[src/rtl/calendar_counter.sv]
// Binary calendar/clock advanced once per clk1sec edge, with a level-held load
// request acknowledged through a two-state handshake and range clamping on load.
module calendar_counter #(
    parameter logic [7:0] RST_YEAR  = 8'd24,
    parameter logic [7:0] RST_MONTH = 8'd1,
    parameter logic [7:0] RST_DAY   = 8'd1
) (
    input  logic        clk1sec,
    input  logic        rst,
    input  logic [47:0] bin_time,
    input  logic        en_time,
    output logic [7:0]  year,
    output logic [7:0]  month,
    output logic [7:0]  day,
    output logic [7:0]  hour,
    output logic [7:0]  minute,
    output logic [7:0]  second,
    output logic        load_ack,
    output logic        day_tick,
    output logic        load_err
);

    // Handshake: en_time and load_ack form a level request/acknowledge pair.
    // A load happens only on the IDLE->ACK transition; load_ack mirrors the
    // FSM state, so it doubles as the state observation point.
    typedef enum logic {
        IDLE = 1'b0,
        ACK  = 1'b1
    } state_t;

    state_t     state_q, state_d;
    logic [7:0] year_q, month_q, day_q, hour_q, minute_q, second_q;
    logic [7:0] year_d, month_d, day_d, hour_d, minute_d, second_d;
    logic       tick_q, tick_d;
    logic       err_q, err_d;
    logic       load;

    logic [7:0] ld_year, ld_month, ld_day, ld_hour, ld_minute, ld_second;
    logic [7:0] ld_dim, cur_dim;
    logic       ld_err;

    function automatic logic [7:0] days_in_month(input logic [7:0] m, input logic [7:0] y);
        logic leap;
        leap = (y[1:0] == 2'b00) && (y != 8'd100) && (y != 8'd200);
        case (m)
            8'd4, 8'd6, 8'd9, 8'd11: days_in_month = 8'd30;
            8'd2:                    days_in_month = leap ? 8'd29 : 8'd28;
            default:                 days_in_month = 8'd31;
        endcase
    endfunction

    // Clamp order matters: the day limit depends on the already-clamped month.
    always_comb begin
        ld_year   = bin_time[47:40];
        ld_month  = bin_time[39:32];
        ld_day    = bin_time[31:24];
        ld_hour   = bin_time[23:16];
        ld_minute = bin_time[15:8];
        ld_second = bin_time[7:0];
        ld_err    = 1'b0;
        if (ld_month == 8'd0) begin
            ld_month = 8'd1;
            ld_err   = 1'b1;
        end else if (ld_month > 8'd12) begin
            ld_month = 8'd12;
            ld_err   = 1'b1;
        end
        ld_dim = days_in_month(ld_month, ld_year);
        if (ld_day == 8'd0) begin
            ld_day = 8'd1;
            ld_err = 1'b1;
        end else if (ld_day > ld_dim) begin
            ld_day = ld_dim;
            ld_err = 1'b1;
        end
        if (ld_hour > 8'd23) begin
            ld_hour = 8'd23;
            ld_err  = 1'b1;
        end
        if (ld_minute > 8'd59) begin
            ld_minute = 8'd59;
            ld_err    = 1'b1;
        end
        if (ld_second > 8'd59) begin
            ld_second = 8'd59;
            ld_err    = 1'b1;
        end
    end

    assign cur_dim = days_in_month(month_q, year_q);

    always_comb begin
        state_d  = state_q;
        year_d   = year_q;
        month_d  = month_q;
        day_d    = day_q;
        hour_d   = hour_q;
        minute_d = minute_q;
        second_d = second_q;
        tick_d   = 1'b0;
        err_d    = err_q;
        load     = 1'b0;

        case (state_q)
            IDLE: begin
                if (en_time) begin
                    load    = 1'b1;
                    state_d = ACK;
                end
            end
            ACK: begin
                if (!en_time) state_d = IDLE;
            end
            default: state_d = IDLE;
        endcase

        if (load) begin
            year_d   = ld_year;
            month_d  = ld_month;
            day_d    = ld_day;
            hour_d   = ld_hour;
            minute_d = ld_minute;
            second_d = ld_second;
            err_d    = ld_err;
        end else if (second_q < 8'd59) begin
            second_d = second_q + 8'd1;
        end else begin
            second_d = 8'd0;
            if (minute_q < 8'd59) begin
                minute_d = minute_q + 8'd1;
            end else begin
                minute_d = 8'd0;
                if (hour_q < 8'd23) begin
                    hour_d = hour_q + 8'd1;
                end else begin
                    hour_d = 8'd0;
                    tick_d = 1'b1;
                    if (day_q < cur_dim) begin
                        day_d = day_q + 8'd1;
                    end else begin
                        day_d = 8'd1;
                        if (month_q < 8'd12) begin
                            month_d = month_q + 8'd1;
                        end else begin
                            month_d = 8'd1;
                            year_d  = year_q + 8'd1;
                        end
                    end
                end
            end
        end
    end

    always_ff @(posedge clk1sec or negedge rst) begin
        if (!rst) begin
            state_q  <= IDLE;
            year_q   <= RST_YEAR;
            month_q  <= RST_MONTH;
            day_q    <= RST_DAY;
            hour_q   <= 8'd0;
            minute_q <= 8'd0;
            second_q <= 8'd0;
            tick_q   <= 1'b0;
            err_q    <= 1'b0;
        end else begin
            state_q  <= state_d;
            year_q   <= year_d;
            month_q  <= month_d;
            day_q    <= day_d;
            hour_q   <= hour_d;
            minute_q <= minute_d;
            second_q <= second_d;
            tick_q   <= tick_d;
            err_q    <= err_d;
        end
    end

    assign year     = year_q;
    assign month    = month_q;
    assign day      = day_q;
    assign hour     = hour_q;
    assign minute   = minute_q;
    assign second   = second_q;
    assign load_ack = (state_q == ACK);
    assign day_tick = tick_q;
    assign load_err = err_q;

endmodule

[config.mk]
export PLATFORM = ihp-sg13g2
export DESIGN_NAME = calendar_counter
export DESIGN_NICKNAME = d
export VERILOG_FILES = /design/src/rtl/calendar_counter.sv
export SDC_FILE = /design/constraint.sdc
export NUM_CORES = 1
export LEC_CHECK = 0
export BUFFER_PORTS_ARGS = -buffer_cell sg13g2_buf_2
export CAP_MARGIN = 5
export CORE_ASPECT_RATIO = 1.4
export CORE_MARGIN = 17
export CORE_UTILIZATION = 51
export CTS_BUF_LIST = sg13g2_buf_8 sg13g2_buf_16
export DETAILED_ROUTE_END_ITERATION = 10
export GPL_ROUTABILITY_DRIVEN = 0
export GPL_TIMING_DRIVEN = 0
export PLACE_DENSITY_LB_ADDON = 0.12
export SYNTH_ARGS = -nofsm -noshare
export SYNTH_HDL_FRONTEND = slang
export SYNTH_SLANG_ARGS = --single-unit
[constraint.sdc]
create_clock -name clk1sec -period 1.7 [get_ports clk1sec]
set_input_delay 0.085 -clock clk1sec [delete_from_list [all_inputs] [get_ports clk1sec]]
set_output_delay 0.085 -clock clk1sec [all_outputs]
set_load 0.05 [all_outputs]
# Yosys cells after proc, flatten, opt, wreduce, memory -nomap -nowiden
# Index checks and enable logic that the tools add are counted.
dict set report op_classes {
  eq_ne 19
  n_addsub 6
  n_lt_le_gt_ge 10
  n_reduce_logical 14
  n_mux 50
}
# operator n
set op_table {}
lappend op_table {{$mux W8} 33}
lappend op_table {{$add A8 B1 Y8 const B} 6}
lappend op_table {{$eq A8 B3 Y1 const B} 4}
lappend op_table {{$eq A8 B4 Y1 const B} 4}
lappend op_table {{$eq A8 B2 Y1 const B} 2}
lappend op_table {{$gt A8 B6 Y1 const B} 2}
lappend op_table {{$logic_not A8 Y1} 2}
lappend op_table {{$lt A8 B6 Y1 const B} 2}
lappend op_table {{$ne A8 B7 Y1 const B} 2}
lappend op_table {{$ne A8 B8 Y1 const B} 2}
lappend op_table {{$mux W1} 15}
lappend op_table {{$ne A2 B2 Y1 const B} 5}
lappend op_table {{$gt A8 B4 Y1 const B} 1}
lappend op_table {{$gt A8 B5 Y1 const B} 1}
lappend op_table {{$gt A8 B8 Y1} 1}
lappend op_table {{$lt A8 B4 Y1 const B} 1}
lappend op_table {{$lt A8 B5 Y1 const B} 1}
lappend op_table {{$lt A8 B8 Y1} 1}
lappend op_table {{$pmux W2 S2} 2}
lappend op_table {{$reduce_or A4 Y1} 2}
lappend op_table {{$reduce_and A5 Y1} 1}
lappend op_table {{$logic_and A1 B1 Y1} 4}
lappend op_table {{$logic_not A2 Y1} 2}
lappend op_table {{$reduce_and A4 Y1} 1}
lappend op_table {{other kinds (2)} 2}
dict set report word_totals {
  reg_bits 51
  elab_cells 108
  inputBits 51
  output_inout_bits 51
}

# Logic depth before layout (Yosys ltp)
# Gate-level depths: netlist of the first run.
dict set report depth {
  word_depth 12
  mapped_depth 8
  depth_no_buf 6
}

# Worst setup path after synthesis of the first run
# Ideal clock, no wire load.
dict set report synth_path {
  path_kind {register to register}
  from {register second_q[0], in the netlist second[0]}
  to {register year_q[5], in the netlist year[5]}
  path_slack_ps 103
  stages_incl_launch_ff 8
  arrival_ps 1480
  period_less_slack_ps 1597
  setup_time_ps 117
  cell_sequence {dfrbpq_1 > a21oi_1 > or4_1 > buf_4 > o21ai_1 > and3_1 > nand3_1 > and3_1}
}
dict set report synth_between {
  elab_chain_cells 3
}
# element line
set synth_lines {}
lappend synth_lines {{start, declared} 32} ;# logic [7:0] year_q, month_q, day_q, hour_q, minute_q, second_q;
lappend synth_lines {{start signal, assigned} 172} ;# second_q <= second_d;
lappend synth_lines {{$lt A8 B6 Y1} 125} ;# end else if (second_q < 8'd59) begin
lappend synth_lines {{$ne A2 B2 Y1 (no source line)} -}
lappend synth_lines {{$reduce_and A5 Y1 (no source line)} -}
lappend synth_lines {{end signal, assigned} 167} ;# year_q <= year_d;
lappend synth_lines {{end, declared} 32}
# No other way between the ends.
# A chain may end at the register's enable or synchronous reset.

# Worst setup path after layout of the first run
dict set report layout_path {
  from {register second_q[0], in the netlist second[0]}
  to {register year_q[0], in the netlist year[0]}
}
# The elaborated chain is that of the path after synthesis.

==> summary.md, run 1 <==
| Metric | Value |
|---|---|
| Tap Cells | `0` |
| Post-synthesis sequential area ratio | `between 30% and 40%` |
| Clock tree buffer depth | `2` |
| Die Y | `~150 um` |
| Initial antenna violation count | `0` |
| Worst EP arrival | `1.66 ns` |
| Most frequent cells in the layout | `buf_2 (91), buf_1 (51), o21ai_1 (46)` |
| Post-CTS Hold Fix Bufs | `0` |
| Crit Path Max Fanout | `8` |
| Main synth FF type | `dfrbpq_1` |
| Final setup viols | `0` |
| Compound-cell area share of the yosys netlist | `a little under a fifth` |
| Worst Hold End | `load_ack$_DFF_PN0_` |
| Yosys synthesis warning count | `1` |
| Main combinational cell family by area after synthesis | `simple AND/OR/NAND/NOR gates` |
| Max-slew headroom | `a little over four fifths` |
| Post-DR wirelength/cell | `about 26 um` |
| Cell variety after synth | `32` |
| Hold/Removal Path Class | `in -> reg` |
| Clock root buffer master | `buf_8` |
| Worst VDD drop | `roughly 15,000 uV` |
| FF-to-FF End | `year[0]$_DFFE_PN0P_` |
| Pre-antenna DRT Iters | `4` |
| Area after detailed placement | `5875 um2` |
| Status | `finished, final reports clean` |
| Hold_sp | `en_time` |
| R2r startpoint | `second[0]$_DFF_PN0_` |
| Tot GR Track Use | `about a tenth` |
| Peak Freq | `approximately 600 MHz` |
| Drt initial violations | `309` |
| Vias | `approximately 3,200` |
| Total power | `0.004021 W` |
| WL Metal2 | `7191 um` |
| Clock Sinks | `37` |
| Setup CP Type | `reg -> reg` |
| Final Critical Period | `~1.6 ns` |
| Tcrit/Tclk final | `a little over nine tenths` |
| Final hold vios | `0` |
| Largest net degree at the start of global routing | `9` |
| Crit. End Element | `register` |
| Post-Route Utilization | `between 60% and 70%` |
| R2R cell count | `9` |
| Port Buffer Count | `between 80 and 90` |
| Detail Route Antenna Nets | `0` |
| Synth Cell Area | `~4900 um2` |
| Req. time, crit path | `approximately 1.7 ns` |
| First-pass GRT wire length | `just under 20,000 um` |
| Vias in the first global route | `~2,900` |
| Routed WL | `between 10,000 and 15,000 um` |
| Worst Tran Pin Value | `between 0.3 and 0.4 ns` |
| Flops & latches, synth | `37` |
| Core footprint | `9308 um2` |
| Layout cell share with drive strength beyond 1 | `between 20% and 30%` |
| Area grow syn2layout | `27.21%` |
| Clock slew at reported path FFs | `~0.030 ns` |
| Top cells by area, synth | `dfrbpq_1 (37%), o21ai_1 (8.6%), nand2_1 (4.8%), nand3_1 (4.3%), nor2_1 (4.0%)` |
| Post-Syn Area per Cell | `13.23 um2` |
| Overflow after GRT | `0` |
| TritonCTS Buffers | `9` |
| Die X | `approximately 120 um` |
| Clock skew | `roughly 0.0033 ns` |
| Nets@finish | `around 560` |
| Post-route cell area | `between 6000 and 7000 um2` |
| Post-route DRC | `0` |
| Vias/cell | `between 6 and 7` |
| HPWL Detailed | `around 10,000 um` |
| Top-area cell type share of the netlist area | `a little under two fifths` |
| P per Cell Area | `about 650 nW/um2` |
| Rows | `30` |
| Starting Density | `roughly 52%` |
| Leakage | `224.7 nW` |
| CTS tree | `done` |
| Io pins | `about 100` |
| Largest area contributor in the netlist | `dfrbpq_1` |
| Xor and xnor area share after synthesis | `2.684%` |
| Metal3 WL | `approximately 5000 um` |
| H-tree depth | `3` |
| Metal4 wire len | `1008 um` |
| Reg2reg setup slack | `slightly above 0.08 ns` |
| Commonest non-fill, non-tap cell in the layout | `buf_2` |
| Mux cell area share after synthesis | `approximately 1.9%` |
| Startpoint Class | `register` |
| Max-fanout violation count | `0` |
| Die footprint | `about 17,000 um2` |
| Ant diodes | `0` |
| Hold depth | `1` |
| Simple-Gate Fraction of Synth Area | `between 30% and 40%` |
| Later-pin clock latency in the skew report | `0.17 ns` |
| Post-Syn Instances | `approximately 370` |
| Pins Over Slew Limit | `0` |
| Max cap viols | `0` |
## cell families (layout without fill, tap and decap cells)
kind of cell	after synthesis	count (layout)
buf+inv	54	181
mux	5	5
compound gates	89	89
xor+xnor	9	9
flops	37	37
simple gates	173	173
other cells	1	14
## critical path: stages (launching register included)
cell      delay, ns
dfrbpq_1       0.26
a21oi_2        0.15
or4_1          0.23
buf_4          0.09
buf_1          0.15
nor2_2         0.12
nand4_1        0.14
buf_1          0.14
xor2_1         0.11
o21ai_1        0.09
## registers in the layout, summed over array words and instances, names as in the netlist
register,cells
month,4
minute,6
year,8
load_err,1
second,6
load_ack,1
day,5
day_tick,1
hour,5
## timing repair
action | 4_1_cts | 5_1_grt
pin swaps | 2 | 2
gates resized for setup | 1 | 0
setup buffers | 2 | 9
setup endpoints to repair | 10 | 11
## metrics by stage
stage               setup TNS [ns]  cells  hold WS (ns)  worst slack (ns)
floorplan                        0    381        0.1172            0.1031
global placement                 0    468        0.1877           0.01063
detailed placement         -0.7728    485        0.1898           -0.1852
CTS                              0    499      0.004386           0.01536
global route             -0.001014    508      0.004095         -0.001014
finish                           0    508       0.01467           0.08068
## cells in the mapped netlist (all sizes together), types with 9 or more instances
library cell	number
o21ai	46
nand2	33
or2	11
nor3	18
nor2	28
buf	28
a22oi	15
and2	10
a21oi	18
nor4	10
dfrbpq	37
nand4	9
inv	26
nand3	23
## per-layer routing
| metal | track usage [%] | share of wire (%) | up-vias |
|---|---|---|---|
| Metal1 | - | - | 1582 |
| Metal2 | 31.36 | 55 | 1402 |
| Metal3 | 12.94 | 38 | 169 |
| Metal4 | 0.3099 | 7.6 | 0 |
| Metal5 | 0 | 0 | - |
## final cells by class
| cell class | instances | area, um2 |
|---|---|---|
| tie cells | 14 | 101.6 |
| clock inverters | 3 | 16.33 |
| flip-flops and latches | 37 | 1813 |
| inverters | 26 | 141.5 |
| plain buffers | 28 | 214.1 |
| fillers | 513 | 3115 |
| clock buffers | 9 | 212.3 |
| multi-input cells | 276 | 2698 |
| repair buffers | 115 | 996.1 |
## worst max-delay path by stage
stage / startpoint / to / slack (ns)
CTS: second[0]$_DFF_PN0_ / year[3]$_DFFE_PN1P_ / 0.02
floorplan: second[0]$_DFF_PN0_ / year[5]$_DFFE_PN0P_ / 0.10
finish: second[0]$_DFF_PN0_ / year[0]$_DFFE_PN0P_ / 0.08
global placement: second[0]$_DFF_PN0_ / year[5]$_DFFE_PN0P_ / 0.01
global route: second[0]$_DFF_PN0_ / year[0]$_DFFE_PN0P_ / -0.001
detailed placement: second[0]$_DFF_PN0_ / year[5]$_DFFE_PN0P_ / -0.19
## power breakdown
group          internal [W]  switching (W)
clock network      0.000394       0.000248
logic              0.000555        0.00108
registers           0.00152       0.000229
total               0.00246        0.00156
(Power assumes the default switching activity.)
==> run 2, diff against run 1 <==
--- a/config.mk
+++ b/config.mk
@@ -6,7 +6,7 @@
 export NUM_CORES = 1
 export LEC_CHECK = 0
 export BUFFER_PORTS_ARGS = -buffer_cell sg13g2_buf_2
-export CAP_MARGIN = 5
+export CAP_MARGIN = 20
 export CORE_ASPECT_RATIO = 1.4
 export CORE_MARGIN = 17
 export CORE_UTILIZATION = 51
@@ -14,7 +14,7 @@
 export DETAILED_ROUTE_END_ITERATION = 10
 export GPL_ROUTABILITY_DRIVEN = 0
 export GPL_TIMING_DRIVEN = 0
-export PLACE_DENSITY_LB_ADDON = 0.12
+export PLACE_DENSITY = 0.81
 export SYNTH_ARGS = -nofsm -noshare
 export SYNTH_HDL_FRONTEND = slang
 export SYNTH_SLANG_ARGS = --single-unit
==> run 2 against run 1 <==
Hold slack better by 0.065 ns. Clock-buffer cell count stayed put. Critical path depth is 1 higher. Global-route usage hardly changed. Clock power is 1% lower. Largest cell class unchanged. Highest routed layer is now Metal5.
==> summary.md, run 2 (synthesis gave the netlist of run 1 again) <==
| Metric | Value |
|---|---|
| Vias/cell | `6.259 (was 6.207)` |
| Commonest non-fill, non-tap cell in the layout | `buf_2 (unchanged)` |
| Die footprint | `17,440 um2 (unchanged)` |
| Final hold vios | `0 (unchanged)` |
| Later-pin clock latency in the skew report | `0.17 ns (about the same)` |
| CP bufs+invs | `7 (was 3)` |
| Nets@finish | `560 (was 558)` |
| Clock skew | `0.004399 ns (was 0.003259 ns)` |
| Slowest cell delay on critical path | `0.34 ns (was 0.26 ns)` |
| Layout cell share with drive strength beyond 1 | `21.57% (was 20.67%)` |
| Status | `finished, final reports clean (unchanged)` |
| Peak Freq | `633.9 MHz (was 617.5 MHz)` |
| Post-route cell area | `6234 um2 (was 6193 um2)` |
| Metal4 usage | `0.5072% (was 0.3099%)` |
| Port Buffer Count | `87 (unchanged)` |
| Largest net degree at the start of global routing | `9 (unchanged)` |
| Worst Tran Pin Value | `0.3444 ns (was 0.3909 ns)` |
| Initial antenna violation count | `0 (unchanged)` |
| Die Y | `149.6 um (unchanged)` |
| Vias in the first global route | `3,027 (was 2,867)` |
| Post-DR wirelength/cell | `25.26 um (was 25.95 um)` |
| Pins Over Slew Limit | `0 (unchanged)` |
| Final Non-Filler Cells | `510 (was 508)` |
| Tcrit/Tclk final | `92.79% (was 95.25%)` |
| Io pins | `102 (unchanged)` |
| Gr busiest metal | `Metal2 (unchanged)` |
| Rows | `30 (unchanged)` |
| Drt initial violations | `308 (was 309)` |
| Final Critical Period | `1.577 ns (was 1.619 ns)` |
| Die X | `116.6 um (unchanged)` |
| Final setup viols | `0 (unchanged)` |
| Slowest cell on crit path | `dlygate4sd3_1 (was dfrbpq_1)` |
| Vias | `3,192 (was 3,153)` |
| Hold/Removal Path Class | `in -> reg (unchanged)` |
| Worst EP arrival | `1.62 ns (was 1.66 ns)` |
| Fillcell total | `507 (was 513)` |
| TritonCTS Buffers | `9 (unchanged)` |
| Clock Sinks | `37 (unchanged)` |
| Pre-antenna DRT Iters | `5 (was 4)` |
| Crit path top cell by count | `buf_1 (unchanged)` |
| Starting Density | `52.30% (unchanged)` |
| HPWL Detailed | `10,230 um (was 10,450 um)` |
| Cell family with most CP delay | `buffers and inverters (was simple AND/OR/NAND/NOR gates)` |
| Req. time, crit path | `1.74 ns (about the same)` |
| RSZ-0062 raised after global routing | `no` |
| Max-fanout violation count | `0 (unchanged)` |
| Tot GR Track Use | `10.47% (was 10.44%)` |
| Crit. End Element | `register (unchanged)` |
| Tap Cells | `0 (unchanged)` |
| Global routing usage on Metal3 | `13.81% (was 12.94%)` |
| Max-slew headroom | `86.27% (was 84.41%)` |
| Area grow syn2layout | `28.07% (was 27.21%)` |
| Startpoint Class | `input port (was register)` |
| Clock slew at reported path FFs | `0.03 ns (about the same)` |
| Worst VDD drop | `6923 uV (was 15,140 uV)` |
| Crit Path Max Fanout | `8 (unchanged)` |
| Place WS | `-0.1664 ns (was -0.1852 ns)` |
| CP cell instances | `dlygate4sd3_1 -> buf_2 -> nor2b_1 -> buf_1 -> buf_1 -> buf_2 -> buf_1 -> buf_1 -> nand2_1 -> o21ai_1 (was a21oi_2 -> or4_1 -> buf_4 -> buf_1 -> nor2_2 -> nand4_1 -> buf_1 -> xor2_1 -> o21ai_1)` |
| H-tree depth | `3 (unchanged)` |
| Clock root buffer master | `buf_8 (unchanged)` |
| Post-Route Utilization | `66.98% (was 66.53%)` |
| Metal2 Use GR | `30.12% (was 31.36%)` |
| Routed WL | `12,880 um (was 13,180 um)` |
| Detail Route Antenna Nets | `0 (unchanged)` |
| First-pass GRT wire length | `19,990 um (was 19,870 um)` |
| Leakage | `224.2 nW (was 224.7 nW)` |
| Reg2reg setup slack | `0.13 ns (was 0.08 ns)` |
| Total power | `0.004047 W (was 0.004021 W)` |
| Max cap viols | `0 (unchanged)` |
| Post-route DRC | `0 (unchanged)` |
| P per Cell Area | `649.2 nW/um2 (was 649.3 nW/um2)` |
| Setup CP Type | `in -> reg (was reg -> reg)` |
| Core footprint | `9308 um2 (unchanged)` |
| CTS tree | `done (unchanged)` |
| Area after detailed placement | `5875 um2 (unchanged)` |
| Ant diodes | `0 (unchanged)` |
| Largest register FFs | `8 (unchanged)` |
| Final setup margin | `0.1225 ns (was 0.08068 ns)` |
| Placed cell count | `485 (unchanged)` |
| Most frequent cells in the layout | `buf_2 (93), buf_1 (49), o21ai_1 (46) (was buf_2 (91), buf_1 (51), o21ai_1 (46))` |
| Clock tree buffer depth | `2 (unchanged)` |
| Overflow after GRT | `0 (unchanged)` |
==> run 2: cell types whose count changed in the layout (fill, tap and decap cells not counted), sizes merged <==
cell,previous run,this run
dlygate4sd3,0,1
buf,152,153
==> run 2: where the power goes <==
part / internal, W / switching (W)
clock network: 0.000393 / 0.000240
logic: 0.000571 / 0.00109
registers: 0.00152 / 0.000236
==> run 2: repair_timing <==
action / CTS / global route
pin swaps: 1 / 6
setup buffers: 5 / 7
hold buffers: 1 / 0
endpoints found under the setup margin: 7 / 16
gates resized for setup: 0 / 5
hold endpoints to repair: 1 / 0
==> run 2: through the flow <==
step           TNS (ns)  hold WS (ns)
2_1_floorplan         0        0.1172
3_3_place_gp          0        0.1867
3_5_place_dp    -0.5645        0.1897
4_1_cts               0       0.06974
5_1_grt               0       0.06788
6_report              0       0.07926
==> run 2: routing by layer <==
layer | wire length [um] | share of wire (%)
Metal2 | 6769 | 53
Metal3 | 5107 | 40
Metal4 | 992 | 7.7
Metal5 | 13 | 0.10
==> run 2: worst paths after layout <==
check / from / end / depth (start not counted)
max: en_time / year[6]$_DFFE_PN0P_ / 10
min: bin_time[43] / year[3]$_DFFE_PN1P_ / 2
max in group asynchronous: rst / year[1]$_DFFE_PN0P_ / 3
max reg2reg: second[3]$_DFF_PN0_ / year[3]$_DFFE_PN1P_ / 9
min reg2reg: year[4]$_DFFE_PN1P_ / year[4]$_DFFE_PN1P_ / 2
min in group asynchronous: rst / year[6]$_DFFE_PN0P_ / 1
==> run 2: area by class of cell <==
| type | instances | area [um2] | share of cell area, % |
|---|---|---|---|
| Inverter | 26 | 141.5 | 2.270 |
| Clock inverter | 3 | 16.33 | 0.2619 |
| Sequential cell | 37 | 1814 | 29.10 |
| Tie cell | 14 | 101.6 | 1.630 |
| Timing Repair Buffer | 117 | 1031 | 16.53 |
| Multi-Input combinational cell | 276 | 2703 | 43.36 |
| Buffer | 28 | 214.1 | 3.434 |
| Clock buffer | 9 | 212.3 | 3.405 |
